## src/rtl/nn_pkg.sv

```systemverilog
// nn_pkg: shared widths and FSM state encoding for the weight/bias fetch path.
package nn_pkg;
  localparam int DATA_W     = 16;
  localparam int ADDR_W     = 15;
  localparam int BADDR_W    = 9;
  localparam int MAX_LAYERS = 5;
  localparam int NW         = 6;
  localparam int KW         = $clog2(MAX_LAYERS);
  typedef enum logic [2:0] {IDLE, PRECOMP, READY, BURST, DRAIN} state_t;
endpackage

```

## src/rtl/layer_base_table.sv

```systemverilog
// layer_base_table: accumulates per-layer weight/bias ROM base addresses one layer per step
// and serves base lookup by layer index.
module layer_base_table
  import nn_pkg::*;
(
  input  logic                          clk,
  input  logic                          rst,
  input  logic                          i_clear,
  input  logic                          i_step,
  input  logic [MAX_LAYERS-1:0][NW-1:0] i_nl,
  input  logic [NW-1:0]                 i_no_layers,
  input  logic [NW-1:0]                 i_n,
  output logic                          o_last,
  output logic                          o_ovf,
  output logic [ADDR_W-1:0]             o_wbase,
  output logic [BADDR_W-1:0]            o_bbase
);
  logic [KW-1:0]      r_k;
  logic [ADDR_W:0]    r_wacc;
  logic [BADDR_W:0]   r_bacc;
  logic [ADDR_W-1:0]  r_wbase [MAX_LAYERS];
  logic [BADDR_W-1:0] r_bbase [MAX_LAYERS];
  logic [NW-1:0]      w_nl;
  logic [2*NW-1:0]    w_sq;
  logic [ADDR_W:0]    w_wnext;
  logic [BADDR_W:0]   w_bnext;
  logic               w_n_ok;

  assign w_nl    = i_nl[r_k];
  assign w_sq    = w_nl * w_nl;
  assign w_wnext = r_wacc + {{(ADDR_W+1-2*NW){1'b0}}, w_sq};
  assign w_bnext = r_bacc + {{(BADDR_W+1-NW){1'b0}}, w_nl};
  // Running totals may reach exactly the ROM size; only going past it is an overflow.
  assign o_ovf   = (w_wnext > {1'b1, {ADDR_W{1'b0}}}) || (w_bnext > {1'b1, {BADDR_W{1'b0}}});
  assign o_last  = (int'(r_k) + 1 >= int'(i_no_layers)) || (r_k == KW'(MAX_LAYERS - 1));
  assign w_n_ok  = i_n < NW'(MAX_LAYERS);
  assign o_wbase = w_n_ok ? r_wbase[i_n[KW-1:0]] : '0;
  assign o_bbase = w_n_ok ? r_bbase[i_n[KW-1:0]] : '0;

  always_ff @(posedge clk) begin
    if (rst || i_clear) begin
      r_k    <= '0;
      r_wacc <= '0;
      r_bacc <= '0;
      for (int k = 0; k < MAX_LAYERS; k++) begin
        r_wbase[k] <= '0;
        r_bbase[k] <= '0;
      end
    end else if (i_step) begin
      r_wbase[r_k] <= r_wacc[ADDR_W-1:0];
      r_bbase[r_k] <= r_bacc[BADDR_W-1:0];
      r_wacc       <= w_wnext;
      r_bacc       <= w_bnext;
      r_k          <= o_last ? r_k : r_k + 1'b1;
    end
  end
endmodule

```

## src/rtl/weight_bias_fetch.sv

```systemverilog
// weight_bias_fetch: on each weight_en rising edge streams one neuron's weights (one per cycle)
// and its bias from synchronous ROMs to the MAC datapath.
module weight_bias_fetch
  import nn_pkg::*;
(
  input  logic               clk,
  input  logic               rst,
  input  logic               start,
  input  logic [NW-1:0]      no_layers,
  input  logic [NW-1:0]      nl1,
  input  logic [NW-1:0]      nl2,
  input  logic [NW-1:0]      nl3,
  input  logic [NW-1:0]      nl4,
  input  logic [NW-1:0]      nl5,
  input  logic               weight_en,
  input  logic [NW-1:0]      n,
  input  logic [NW-1:0]      i,
  output logic [ADDR_W-1:0]  w_addr,
  output logic               w_rd,
  input  logic [DATA_W-1:0]  w_rdata,
  output logic [BADDR_W-1:0] b_addr,
  output logic               b_rd,
  input  logic [DATA_W-1:0]  b_rdata,
  output logic [DATA_W-1:0]  weight_out,
  output logic               weight_valid,
  output logic [NW-1:0]      weight_idx,
  output logic [DATA_W-1:0]  bias_out,
  output logic               bias_valid,
  output logic               ready,
  output logic               burst_done,
  output logic               fetch_err
);
  state_t                        r_state;
  logic                          r_we_prev;
  logic [NW-1:0]                 r_j;
  logic [NW-1:0]                 r_nl;
  logic [MAX_LAYERS-1:0][NW-1:0] w_nls;
  logic [NW-1:0]                 w_nl_n;
  logic [2*NW-1:0]               w_prod;
  logic [ADDR_W-1:0]             w_wbase;
  logic [ADDR_W-1:0]             w_row;
  logic [BADDR_W-1:0]            w_bbase;
  logic                          w_rise;
  logic                          w_n_bad;
  logic                          w_last;
  logic                          w_ovf;
  logic                          w_step;

  assign w_nls      = {nl5, nl4, nl3, nl2, nl1};
  assign w_n_bad    = (n >= no_layers) || (n >= NW'(MAX_LAYERS));
  assign w_nl_n     = w_n_bad ? '0 : w_nls[n[KW-1:0]];
  assign w_prod     = i * w_nl_n;
  assign w_row      = w_wbase + ADDR_W'(w_prod);
  assign w_rise     = weight_en && !r_we_prev;
  assign w_step     = (r_state == PRECOMP) && !start;
  // ROM data lands one cycle after the strobe, aligned with the registered valid flags.
  assign weight_out = weight_valid ? w_rdata : '0;
  assign bias_out   = bias_valid ? b_rdata : '0;

  layer_base_table u_tbl (
    .clk         (clk),
    .rst         (rst),
    .i_clear     (start),
    .i_step      (w_step),
    .i_nl        (w_nls),
    .i_no_layers (no_layers),
    .i_n         (n),
    .o_last      (w_last),
    .o_ovf       (w_ovf),
    .o_wbase     (w_wbase),
    .o_bbase     (w_bbase)
  );

  always_ff @(posedge clk) begin
    if (rst) begin
      r_state      <= IDLE;
      r_we_prev    <= 1'b0;
      r_j          <= '0;
      r_nl         <= '0;
      w_rd         <= 1'b0;
      w_addr       <= '0;
      b_rd         <= 1'b0;
      b_addr       <= '0;
      weight_valid <= 1'b0;
      weight_idx   <= '0;
      bias_valid   <= 1'b0;
      ready        <= 1'b0;
      burst_done   <= 1'b0;
      fetch_err    <= 1'b0;
    end else begin
      r_we_prev    <= weight_en;
      weight_valid <= w_rd;
      weight_idx   <= r_j;
      bias_valid   <= b_rd;
      b_rd         <= 1'b0;
      burst_done   <= 1'b0;
      if (start) begin
        r_state   <= PRECOMP;
        fetch_err <= 1'b0;
        ready     <= 1'b0;
        w_rd      <= 1'b0;
      end else begin
        case (r_state)
          PRECOMP: begin
            if (w_ovf) begin
              fetch_err <= 1'b1;
              r_state   <= IDLE;
            end else if (w_last) begin
              ready   <= 1'b1;
              r_state <= READY;
            end
          end
          READY: begin
            if (w_rise) begin
              if (w_n_bad) fetch_err <= 1'b1;
              else if (w_nl_n == '0) burst_done <= 1'b1;
              else if (i >= w_nl_n) fetch_err <= 1'b1;
              else begin
                r_state <= BURST;
                w_rd    <= 1'b1;
                w_addr  <= w_row;
                b_rd    <= 1'b1;
                b_addr  <= w_bbase + BADDR_W'(i);
                r_j     <= '0;
                r_nl    <= w_nl_n;
              end
            end
          end
          BURST: begin
            if (!weight_en) begin
              w_rd    <= 1'b0;
              r_state <= READY;
            end else if (r_j == r_nl - 1'b1) begin
              w_rd       <= 1'b0;
              burst_done <= 1'b1;
              r_state    <= DRAIN;
            end else begin
              w_addr <= w_addr + 1'b1;
              r_j    <= r_j + 1'b1;
            end
          end
          DRAIN:   r_state <= READY;
          default: r_state <= IDLE;
        endcase
      end
    end
  end
endmodule

```

## config.mk

```make
export PLATFORM = asap7
export DESIGN_NAME = weight_bias_fetch
export DESIGN_NICKNAME = d
export VERILOG_FILES = /design/src/rtl/nn_pkg.sv /design/src/rtl/layer_base_table.sv /design/src/rtl/weight_bias_fetch.sv
export SDC_FILE = /design/constraint.sdc
export NUM_CORES = 1
export LEC_CHECK = 0
export ABC_CLOCK_PERIOD_IN_PS = 1230
export BUFFER_PORTS_ARGS = -buffer_cell BUFx2_ASAP7_75t_R
export CORE_MARGIN = 3
export CORE_UTILIZATION = 45
export CORNER = BC
export DETAILED_ROUTE_END_ITERATION = 7
export PLACE_DENSITY_LB_ADDON = 0.25
export SYNTH_ARGS = -nofsm -noshare
export SYNTH_HDL_FRONTEND = slang
export SYNTH_SLANG_ARGS = --single-unit
```

## constraint.sdc

```tcl
# times in ps, capacitances in fF
create_clock -name clk -period 1230 [get_ports clk]
set_clock_uncertainty 10 [all_clocks]
set_input_delay 184.5 -clock clk [delete_from_list [all_inputs] [get_ports clk]]
set_output_delay 184.5 -clock clk [all_outputs]
set_load 3 [all_outputs]
```

==> impl_metrics.csv, run 1 <==
group,metric,value,unit
status,outcome,"finished with violations",
status,violations,"slew limit",
worst_setup_path,end_kind,"flip-flop",
final_layout,insertedDiodeCount,0,
drt,vias,19200,
cts,clock_path_buffers,3,
timing,post-route-period-util,73.10,%
logic_synthesis,synth_cell_type_count,43,
timing,hold_ws,26.15,ps
global_route,grt_usage,8.474,%
final_layout,final_layout_size_suffix_gt1_share,33.55,%
place,globalplace.congestion,0.5887,
timing,grt_setup_unrepaired,"false",
worst_setup_path,path_class,"in2reg",
final_layout,area_delta_synth_final,4.829,%
cts,htree_num_levels,1,
worst_setup_path,worstPathArrival,943,ps
job,max-cap-violations,0,
drt,wl_m4,728,um
pwr,ir_worst_vdd,1111,uV
cts,cts_hold_repair.buffers,0,
worst_setup_path,path_delay_family,"adder cells",
final_layout,seqCellArea,79.90,um2
timing,timing.max_slew.rel_slack,-5.543,%
timing,worst_slew_pin_slew,337.7,ps
drt,detailroute.wirelength.m3,3.058,mm
min_path,holdCritStartpoint,"u_tbl.r_bbase[5][3]",
die,chipHeight,29.99,um
min_path,min_path_type,"reg2reg",
cts,worst_skew_pair.late_latency,69,ps
die,core_area,561.9,um2
cts,post_cts.resized_instances,0,
worst_setup_path,crit_start,"n[2]",
timing,timing.setup.tns,0,ps
pwr,total_leakage_power,0.1850,uW
global_route,via_count_of_the_first_global_routing_pass,16820,
cts,cts.root.buffer_cell,"BUFx8",
worst_setup_path,worst_r2r_startpoint,"u_tbl.r_k[1]",
final_layout,multiInputGateArea,155.3,um2
logic_synthesis,post_synthesis_instance_total,2155,
die,num_rows,87,
worst_setup_path,critical_path_peak_fanout,34,
timing,setup-violations-final,0,
cts,postCtsSetupRepairBufs,0,
worst_setup_path,required,1274,ps
logic_synthesis,seq_area_frac_synth,30.84,%
timing,layout_setup_ws,330.8,ps
logic_synthesis,ys.warnings.count,1,
cts,clkSinkCount,274,
place,buffer_ports.inserted,152,
drt,final_antenna_net_count,0,
place,detailedPlacementHpwl,4.693,mm
cts,cts-buffers-inserted,17,
worst_setup_path,slowest_delay,79,ps
global_route,grt_start_max_net_pins,132,
timing,top_achievable_clock_speed,1.112,GHz
die,die_width,29.99,um
global_route,grt_pass1_wl,9.770,mm
place,placement.cell_area,263.3,um2
final_layout,nets,2287,
drt,totalWireLength,6.574,mm
timing,finalWorstPathRequiredPeriod,899.2,ps
logic_synthesis,netlist_area,259.0,um2
timing,finalMaxSlewViolations,26,
logic_synthesis,mean_area_per_synthesized_cell,0.1202,um2
die,dieArea,899.5,um2
final_layout,filler_cell_count,2804,
logic_synthesis,syn_nets,2280,
logic_synthesis,synth_flop_cell,"DFFHQNx1",
worst_setup_path,worst-path-buf-inv,7,
logic_synthesis,async_flop_share,0,%
cts,path_clk_slew,15,ps
die,initial_utilization,46.10,%
worst_setup_path,timing.critical_path.from_type,"input port",
pwr,power-per-cell-area,2886,nW/um2
drt,drc,0,
timing,final-hold-violation-count,0,
logic_synthesis,ys_seq_elements,274,
worst_setup_path,critical_path.slowest_cell,"NOR2x1",
drt,wl_per_cell,2.801,um
die,num_io_pins,153,
drt,m2_length,2.566,mm
place,pre_cts_ws,263.4,ps
cts,cts_tree,"done",
drt,detail_route.vias_per_cell,8.182,
drt,drt_first_pass_iters,4,
drt,number_of_drc_markers_in_iteration_0,548,
final_layout,postLayoutCellArea,271.6,um2
global_route,grt_remaining_overflow,0,
## through the flow
step,total power (uW),cells,util (%)
global placement,493.2,2317,46.85
floorplan,473.6,2155,-
global route,799.2,2347,48.33
detailed placement,493.8,2317,46.85
finish,783.6,2347,48.33
CTS,784.2,2347,48.33
## synthesized netlist by cell type (29+ instances only)
| master | count | area [um2] |
|---|---|---|
| AND3x1 | 69 | 6.036 |
| OAI21x1 | 140 | 16.33 |
| INVx1 | 247 | 10.80 |
| FAx1 | 41 | 8.369 |
| OA21x2 | 84 | 8.573 |
| AO21x1 | 76 | 6.648 |
| AND2x2 | 128 | 11.20 |
| AOI21x1 | 39 | 4.549 |
| NAND2x1 | 203 | 17.76 |
| XOR2x2 | 29 | 4.651 |
| XNOR2x2 | 48 | 7.698 |
| OR2x2 | 33 | 2.887 |
| NOR2x1 | 51 | 4.461 |
| OR3x1 | 223 | 19.51 |
| OA211x2 | 167 | 19.48 |
| BUFx2 | 168 | 12.25 |
| DFFHQNx1 | 274 | 79.90 |
## layout make-up
| type | count | area share, % |
|---|---|---|
| Clock buffer | 23 | 2.486 |
| Clock inverter | 7 | 0.5638 |
| Inverter | 250 | 4.043 |
| Multi-Input combinational cell | 1457 | 57.18 |
| Sequential cell | 274 | 29.42 |
| Tap cell | 174 | 1.868 |
| Timing Repair Buffer | 162 | 4.435 |
## state kept, by name, indices dropped and copies added, names as in the netlist
name and flops:
r_j 6, w_rd 1, r_state 3, r_nl 6, u_tbl.r_bbase 72, b_rd 1
w_addr 15, burst_done 1, u_tbl.r_wbase 120, b_addr 9, ready 1, weight_valid 1
r_we_prev 1, u_tbl.r_bacc 10, u_tbl.r_k 3, fetch_err 1, bias_valid 1, weight_idx 6
u_tbl.r_wacc 16
## placed cells by master (no fill, tap or decap), drive strengths merged
cell type and n:
AND5 2, AND3 71, OA31 5, OR5 6
NOR2 51, OAI21 140, MAJ 27, OA21 84
NOR3 2, OR2 33, OA33 1, INV 254
AO32 6, AO31 2, AND4 17, AND2 128
FA 41, OR4 18, XNOR2 50, NAND3 1
NAND2 203, XOR2 29, AOI21 39, AOI211 5
OA22 4, OAI22 2, AO22 6, DFFHQN 274
AO211 2, AO221 8, AO33 1, OA211 167
OR3 223, AOI22 2, CKINVDC 3, BUF 185
AO21 76, AOI221 5
## layer usage
layer	share of wire [%]	up-vias	GRT usage, %
M1	-	7191	-
M2	39	10600	20.44
M3	47	1258	16.69
M4	11	138	2.124
M5	3.3	8	1.810
M6	0	6	0
M7	0	-	0
## kinds of logic after synthesis
| family | after synthesis | share of synthesized area (%) |
|---|---|---|
| simple gates | 755 | 25.88 |
| compound gates | 555 | 24.56 |
| buf+inv | 424 | 9.214 |
| xor+xnor | 79 | 4.902 |
| flops | 274 | 30.84 |
| fa+ha+maj | 68 | 4.598 |
## worst paths after layout
check	to	slack [ps]	cells past startpoint
max	w_addr[14]	331	27
min	u_tbl.r_bbase[5][3]	26	1
max reg2reg	r_state[1]	475	19
min reg2reg	u_tbl.r_bbase[5][3]	26	1
## power breakdown
group / internal [uW] / switching (uW)
sequential: 339 / 8.46
combinational: 64.4 / 71.8
clock: 163 / 137
total: 566 / 217
Note: power is estimated with default switching activity, not from simulation.
==> run 2: changes to the inputs <==
--- a/config.mk
+++ b/config.mk
@@ -5,7 +5,7 @@
 export SDC_FILE = /design/constraint.sdc
 export NUM_CORES = 1
 export LEC_CHECK = 0
-export ABC_CLOCK_PERIOD_IN_PS = 1230
+export ABC_CLOCK_PERIOD_IN_PS = 828
 export BUFFER_PORTS_ARGS = -buffer_cell BUFx2_ASAP7_75t_R
 export CORE_MARGIN = 3
 export CORE_UTILIZATION = 45
==> constraint.sdc (replaced) <==
# times in ps, capacitances in fF
create_clock -name clk -period 828 [get_ports clk]
set_clock_uncertainty 10 [all_clocks]
set_input_delay 124.2 -clock clk [delete_from_list [all_inputs] [get_ports clk]]
set_output_delay 124.2 -clock clk [all_outputs]
set_load 3 [all_outputs]
==> run 2 against run 1 <==
Net effect:
- first-iteration DRC count up 2.2%
- non-clock buffer count is 8 higher
- critical path depth is 8 lower
- worst hold slack got worse by 0.73 ps
- the run now ends clean
- sequential cell count unchanged
- combinational power grew 48%
- wire length fell by 0.30%
- count of clock-buffer cells in the layout stayed put
- cell count rose by 0.21%
- worst setup slack worse by 250 ps
- critical endpoint is now r_state[1]
==> impl_metrics.csv, run 2 (same netlist as run 1, synthesis figures left out) <==
group,metric,value,unit
global_route,via_count_of_the_first_global_routing_pass,16820,
timing,timing.setup.tns,0,ps
pwr,total_leakage_power,0.1836,uW
drt,wl_per_cell,2.787,um
cts,postCtsSetupRepairBufs,0,
cts,cts-buffers-inserted,16,
drt,wl_m4,681,um
place,pre_cts_ws,28.14,ps
die,initial_utilization,46.10,%
drt,drc,0,
drt,final_antenna_net_count,0,
timing,finalWorstPathRequiredPeriod,750.2,ps
timing,finalMaxSlewViolations,0,
die,dieArea,899.5,um2
timing,worst_slew_pin_slew,251.7,ps
timing,top_achievable_clock_speed,1.333,GHz
min_path,min_path_type,"reg2reg",
die,chipHeight,29.99,um
final_layout,nets,2294,
worst_setup_path,timing.critical_path.from_type,"flip-flop",
place,detailedPlacementHpwl,4.633,mm
drt,drt_first_pass_iters,5,
global_route,grt_usage,8.393,%
cts,worst_skew_pair.late_latency,69,ps
global_route,grt_pass1_wl,9.719,mm
cts,cts.root.buffer_cell,"BUFx8",
timing,final-hold-violation-count,0,
cts,cts_hold_repair.buffers,0,
cts,path_clk_slew,16,ps
drt,m2_length,2.620,mm
worst_setup_path,crit_start,"u_tbl.r_k[1]",
min_path,holdCritStartpoint,"b_rd",
die,num_rows,87,
cts,post_cts.resized_instances,0,
cts,cts_tree,"done",
timing,layout_setup_ws,77.75,ps
drt,number_of_drc_markers_in_iteration_0,560,
final_layout,mostFrequentLayoutCells,"DFFHQNx1 (274), INVx1 (247), OR3x1 (223)",
drt,vias,19090,
global_route,grt_start_max_net_pins,105,
worst_setup_path,worst_r2r_startpoint,"u_tbl.r_k[1]",
drt,totalWireLength,6.554,mm
timing,setup-violations-final,0,
cts,htree_num_levels,1,
pwr,ir_worst_vdd,1719,uV
cts,clock_path_buffers,3,
timing,grt_setup_unrepaired,"false",
final_layout,max_flop_register,"u_tbl.r_wbase",
drt,detailroute.wirelength.m3,3.024,mm
place,buffer_ports.inserted,152,
worst_setup_path,required,879,ps
place,globalplace.congestion,0.6070,
final_layout,insertedDiodeCount,0,
cts,clkSinkCount,274,
drt,detail_route.vias_per_cell,8.115,
die,die_width,29.99,um
final_layout,largest_reg_flops,120,
worst_setup_path,end_kind,"flip-flop",
status,outcome,"finished clean",
job,max-cap-violations,0,
final_layout,area_delta_synth_final,4.210,%
worst_setup_path,critical_path_peak_fanout,25,
pwr,power-per-cell-area,4009,nW/um2
final_layout,reg.largest.list,"u_tbl.r_wbase: 120 flops, u_tbl.r_bbase: 72 flops, u_tbl.r_wacc: 16 flops",
final_layout,commonest_non_fill_non_tap_cell_in_the_layout,"DFFHQNx1",
timing,post-route-period-util,90.61,%
die,num_io_pins,153,
worst_setup_path,worstPathArrival,801,ps
global_route,grt_remaining_overflow,0,
timing,timing.max_slew.rel_slack,21.35,%
worst_setup_path,path_class,"reg2reg",
die,core_area,561.9,um2
final_layout,final_layout_size_suffix_gt1_share,33.70,%
[run 2: cell type report]
type	instances	area, um2
clock buffer	23	5.336
clock inverter	4	0.6415
fill	2814	292.0
inverter	250	10.98
multi-input combinational	1457	155.3
sequential	274	79.90
tap	174	5.074
timing repair buffer	170	12.74
[run 2: power breakdown]
| group | switching (uW) | internal (uW) | leakage, uW |
|---|---|---|---|
| registers | 11.9 | 504 | 0.0435 |
| logic | 106 | 94.6 | 0.135 |
| clock network | 185 | 180 | 0.00553 |
[run 2: metrics by stage]
step / instance area [um2] / hold WS, ps / power [uW] / instances / utilization (%)
final: 269.9 / 25.42 / 1082 / 2352 / 48.04
after global routing: 269.9 / 25.75 / 1105 / 2352 / 48.04
after CTS: 269.9 / 26.41 / 1082 / 2352 / 48.04
after detailed placement: 264.0 / 25.92 / 731.6 / 2325 / 46.98
after global placement: 264.0 / 26.04 / 730.3 / 2325 / 46.98
after floorplan: 259.0 / 24.64 / 703.5 / 2155 / -
[run 2: metal layers]
| metal | vias to the layer above | part of all wire [%] | global-route usage (%) |
|---|---|---|---|
| M1 | 7204 | - | - |
| M2 | 10550 | 40 | 20.38 |
| M3 | 1167 | 46 | 16.48 |
| M4 | 150 | 10 | 1.907 |
| M5 | 10 | 3.5 | 1.911 |
| M6 | 6 | 0 | 0 |
| M7 | - | 0 | 0 |
[run 2: worst max-delay path: stages (launching register included)]
cell and delay (ps):
DFFHQNx1 98, INVx2 50, AO21x1 35, AOI22x1 25
NAND2x1 13, INVx1 33, NOR2x1 18, FAx1 64
INVx1 27, OA21x2 24, FAx1 75, OA211x2 52
OR5x1 38, NAND2x1 12, XNOR2x2 28, OR5x1 29
OR5x1 33, AND3x2 17, AO21x1 19, OA211x2 27
[run 2: final timing paths]
| kind | end | slack [ps] | depth (start not counted) |
|---|---|---|---|
| hold / removal | bias_valid | 25 | 1 |
| setup / recovery | r_state[1] | 78 | 19 |
| hold reg to reg | bias_valid | 25 | 1 |
| setup reg to reg | r_state[1] | 78 | 19 |
==> run 3: changes to the inputs <==
--- a/config.mk
+++ b/config.mk
@@ -11,6 +11,7 @@
 export CORE_UTILIZATION = 45
 export CORNER = BC
 export DETAILED_ROUTE_END_ITERATION = 7
+export MAX_ROUTING_LAYER = M5
 export PLACE_DENSITY_LB_ADDON = 0.25
 export SYNTH_ARGS = -nofsm -noshare
 export SYNTH_HDL_FRONTEND = slang
==> run 3 against run 2 <==
Net effect:
- non-clock buffer count stayed put
- total power is 0.62% higher
- maximum frequency is 1.5% higher
- worst setup slack better by 11 ps
==> impl_metrics.csv, run 3 (same netlist as run 1, synthesis figures left out) <==
group,metric,value,unit
place,detailedPlacementHpwl,4.624,mm
die,dieArea,899.5,um2
timing,worst_slew_pin_slew,252.3,ps
status,outcome,"finished clean",
worst_setup_path,end_kind,"flip-flop",
timing,finalMaxSlewViolations,0,
global_route,grt_usage,10.85,%
timing,layout_setup_ws,89.06,ps
worst_setup_path,crit_start,"u_tbl.r_k[1]",
cts,worst_skew_pair.late_latency,69,ps
place,placement.cell_area,264.0,um2
final_layout,filler_cell_count,2852,
place,globalplace.congestion,0.6644,
timing,timing.max_slew.rel_slack,21.15,%
global_route,via_count_of_the_first_global_routing_pass,16720,
place,buffer_ports.inserted,152,
final_layout,nets,2294,
worst_setup_path,required,880,ps
drt,wl_per_cell,2.781,um
worst_setup_path,critical_path.most_common_cell,"OR5x1",
final_layout,final_layout_size_suffix_gt1_share,33.64,%
pwr,power_frac_clock,34.2,%
timing,finalWorstPathRequiredPeriod,738.9,ps
drt,detail_route.vias_per_cell,8.143,
final_layout,insertedDiodeCount,0,
worst_setup_path,critical_path.slowest_cell,"DFFHQNx1",
timing,timing.setup.tns,0,ps
worst_setup_path,path_class,"reg2reg",
final_layout,commonest_non_fill_non_tap_cell_in_the_layout,"DFFHQNx1",
pwr,share_comb_of_total_power,18.5,%
die,num_rows,87,
drt,drt_first_pass_iters,4,
cts,cts_tree,"done",
worst_setup_path,worstReg2RegEnd,"r_state[1]",
die,die_width,29.99,um
place,pre_cts_ws,28.23,ps
pwr,cell_internal_pwr,785.5,uW
pwr,power-per-cell-area,4031,nW/um2
drt,drc,0,
min_path,holdCritStartpoint,"u_tbl.r_bbase[5][5]",
pwr,total_leakage_power,0.1839,uW
timing,final-hold-violation-count,0,
worst_setup_path,r2r_setup_slk,89,ps
global_route,grt_pass1_wl,9.682,mm
timing,post-route-period-util,89.24,%
worst_setup_path,worst_r2r_startpoint,"u_tbl.r_k[1]",
final_layout,max_flop_register,"u_tbl.r_wbase",
die,num_io_pins,153,
worst_setup_path,crit_path_cell_trace,"INVx2 -> AO21x1 -> AOI22x1 -> NAND2x1 -> INVx1 -> NOR2x1 -> FAx1 -> INVx1 -> OA21x2 -> FAx1 -> OA211x2 -> OR5x1 -> NAND2x1 -> XNOR2x2 -> OR5x1 -> OR5x1 -> AND3x2 -> AO21x1 -> OA211x2",
job,max-cap-violations,0,
final_layout,postLayoutCellArea,270.1,um2
die,chipHeight,29.99,um
timing,top_achievable_clock_speed,1.353,GHz
worst_setup_path,critical_path_peak_fanout,21,
worst_setup_path,timing.critical_path.from_type,"flip-flop",
pwr,net_switching_power,303.2,uW
min_path,whs_endpoint,"u_tbl.r_bbase[5][5]",
cts,clock_path_buffers,3,
cts,htree_num_levels,1,
cts,path_clk_slew,15,ps
timing,grt_setup_unrepaired,"false",
drt,number_of_drc_markers_in_iteration_0,470,
cts,postCtsSetupRepairBufs,0,
cts,cts_hold_repair.buffers,0,
drt,final_antenna_net_count,0,
cts,cts-buffers-inserted,16,
final_layout,reg.largest.list,"u_tbl.r_wbase: 120 flops, u_tbl.r_bbase: 72 flops, u_tbl.r_wacc: 16 flops",
timing,hold_ws,26.55,ps
die,initial_utilization,46.10,%
global_route,grt_remaining_overflow,0,
final_layout,largest_reg_flops,120,
min_path,worstHoldPathCells,1,
cts,clkSinkCount,274,
pwr,seq_power_share,47.4,%
cts,post_cts.resized_instances,0,
worst_setup_path,worstPathArrival,791,ps
worst_setup_path,rr_worst_depth,19,
timing,setup-violations-final,0,
die,core_area,561.9,um2
min_path,min_path_type,"reg2reg",
global_route,grt_start_max_net_pins,94,
final_layout,area_delta_synth_final,4.278,%
pwr,sw_share,27.84,%
cts,cts.root.buffer_cell,"BUFx8",
worst_setup_path,slowest_delay,96,ps
pwr,ir_worst_vdd,1687,uV
drt,vias,19140,
final_layout,mostFrequentLayoutCells,"DFFHQNx1 (274), INVx1 (247), OR3x1 (223)",
drt,totalWireLength,6.536,mm
run 3: changes by cell type in the layout (fill, tap and decap cells not counted), sizes merged:
cell  previous run  this run
BUF            193       190
INV            253       254
run 3: power groups by stage:
| stage | Combinational [uW] | Sequential, uW | Clock [uW] |
|---|---|---|---|
| after CTS | 199 | 517 | 374 |
| after detailed placement | 199 | 533 | 0 |
| after global placement | 197 | 533 | 0 |
| final | 201 | 516 | 372 |
| after global routing | 209 | 516 | 389 |
| after floorplan | 179 | 525 | 0 |
run 3: metrics by stage:
stage / utilization, % / instances / power [uW]
after floorplan: - / 2155 / 703.5
after global placement: 46.99 / 2325 / 730.4
after detailed placement: 46.99 / 2325 / 731.7
after CTS: 48.07 / 2350 / 1090
after global routing: 48.07 / 2350 / 1113
final: 48.07 / 2350 / 1089
run 3: cell type report:
type                       instances  area (um2)  area share (%)
inverter                         250       10.98           4.064
timing repair buffer             170       12.80           4.739
clock buffer                      20       5.351           1.981
sequential                       274       79.90           29.58
clock inverter                     5      0.7436          0.2753
multi-input combinational       1457       155.3           57.48
tap                              174       5.074           1.878
run 3: critical path: cells and delay by family (launching register included):
family,cells,cell delay [ps]
AOI/OAI and AO/OA,6,180
xor gates and xnor gates,1,28
adders and majority gates,2,138
buffers and inverters,3,107
DFF,1,96
and+or+nand+nor,7,161
run 3: layer usage:
metal	track usage [%]	vias to the layer above	routed length [um]
M1	-	7204	-
M2	20.56	10630	2643
M3	16.55	1190	3054
M4	1.766	111	649
M5	1.477	0	189
M6	-	0	0
M7	-	-	0
run 3: how the worst max path moves through the flow:
stage	endpoint	slack, ps	depth (start not counted)
after global routing	r_state[1]	70	19
after global placement	w_addr[11]	34	28
after detailed placement	w_addr[11]	28	28
after CTS	w_addr[11]	101	28
after floorplan	w_addr[14]	38	30
final	r_state[1]	89	19
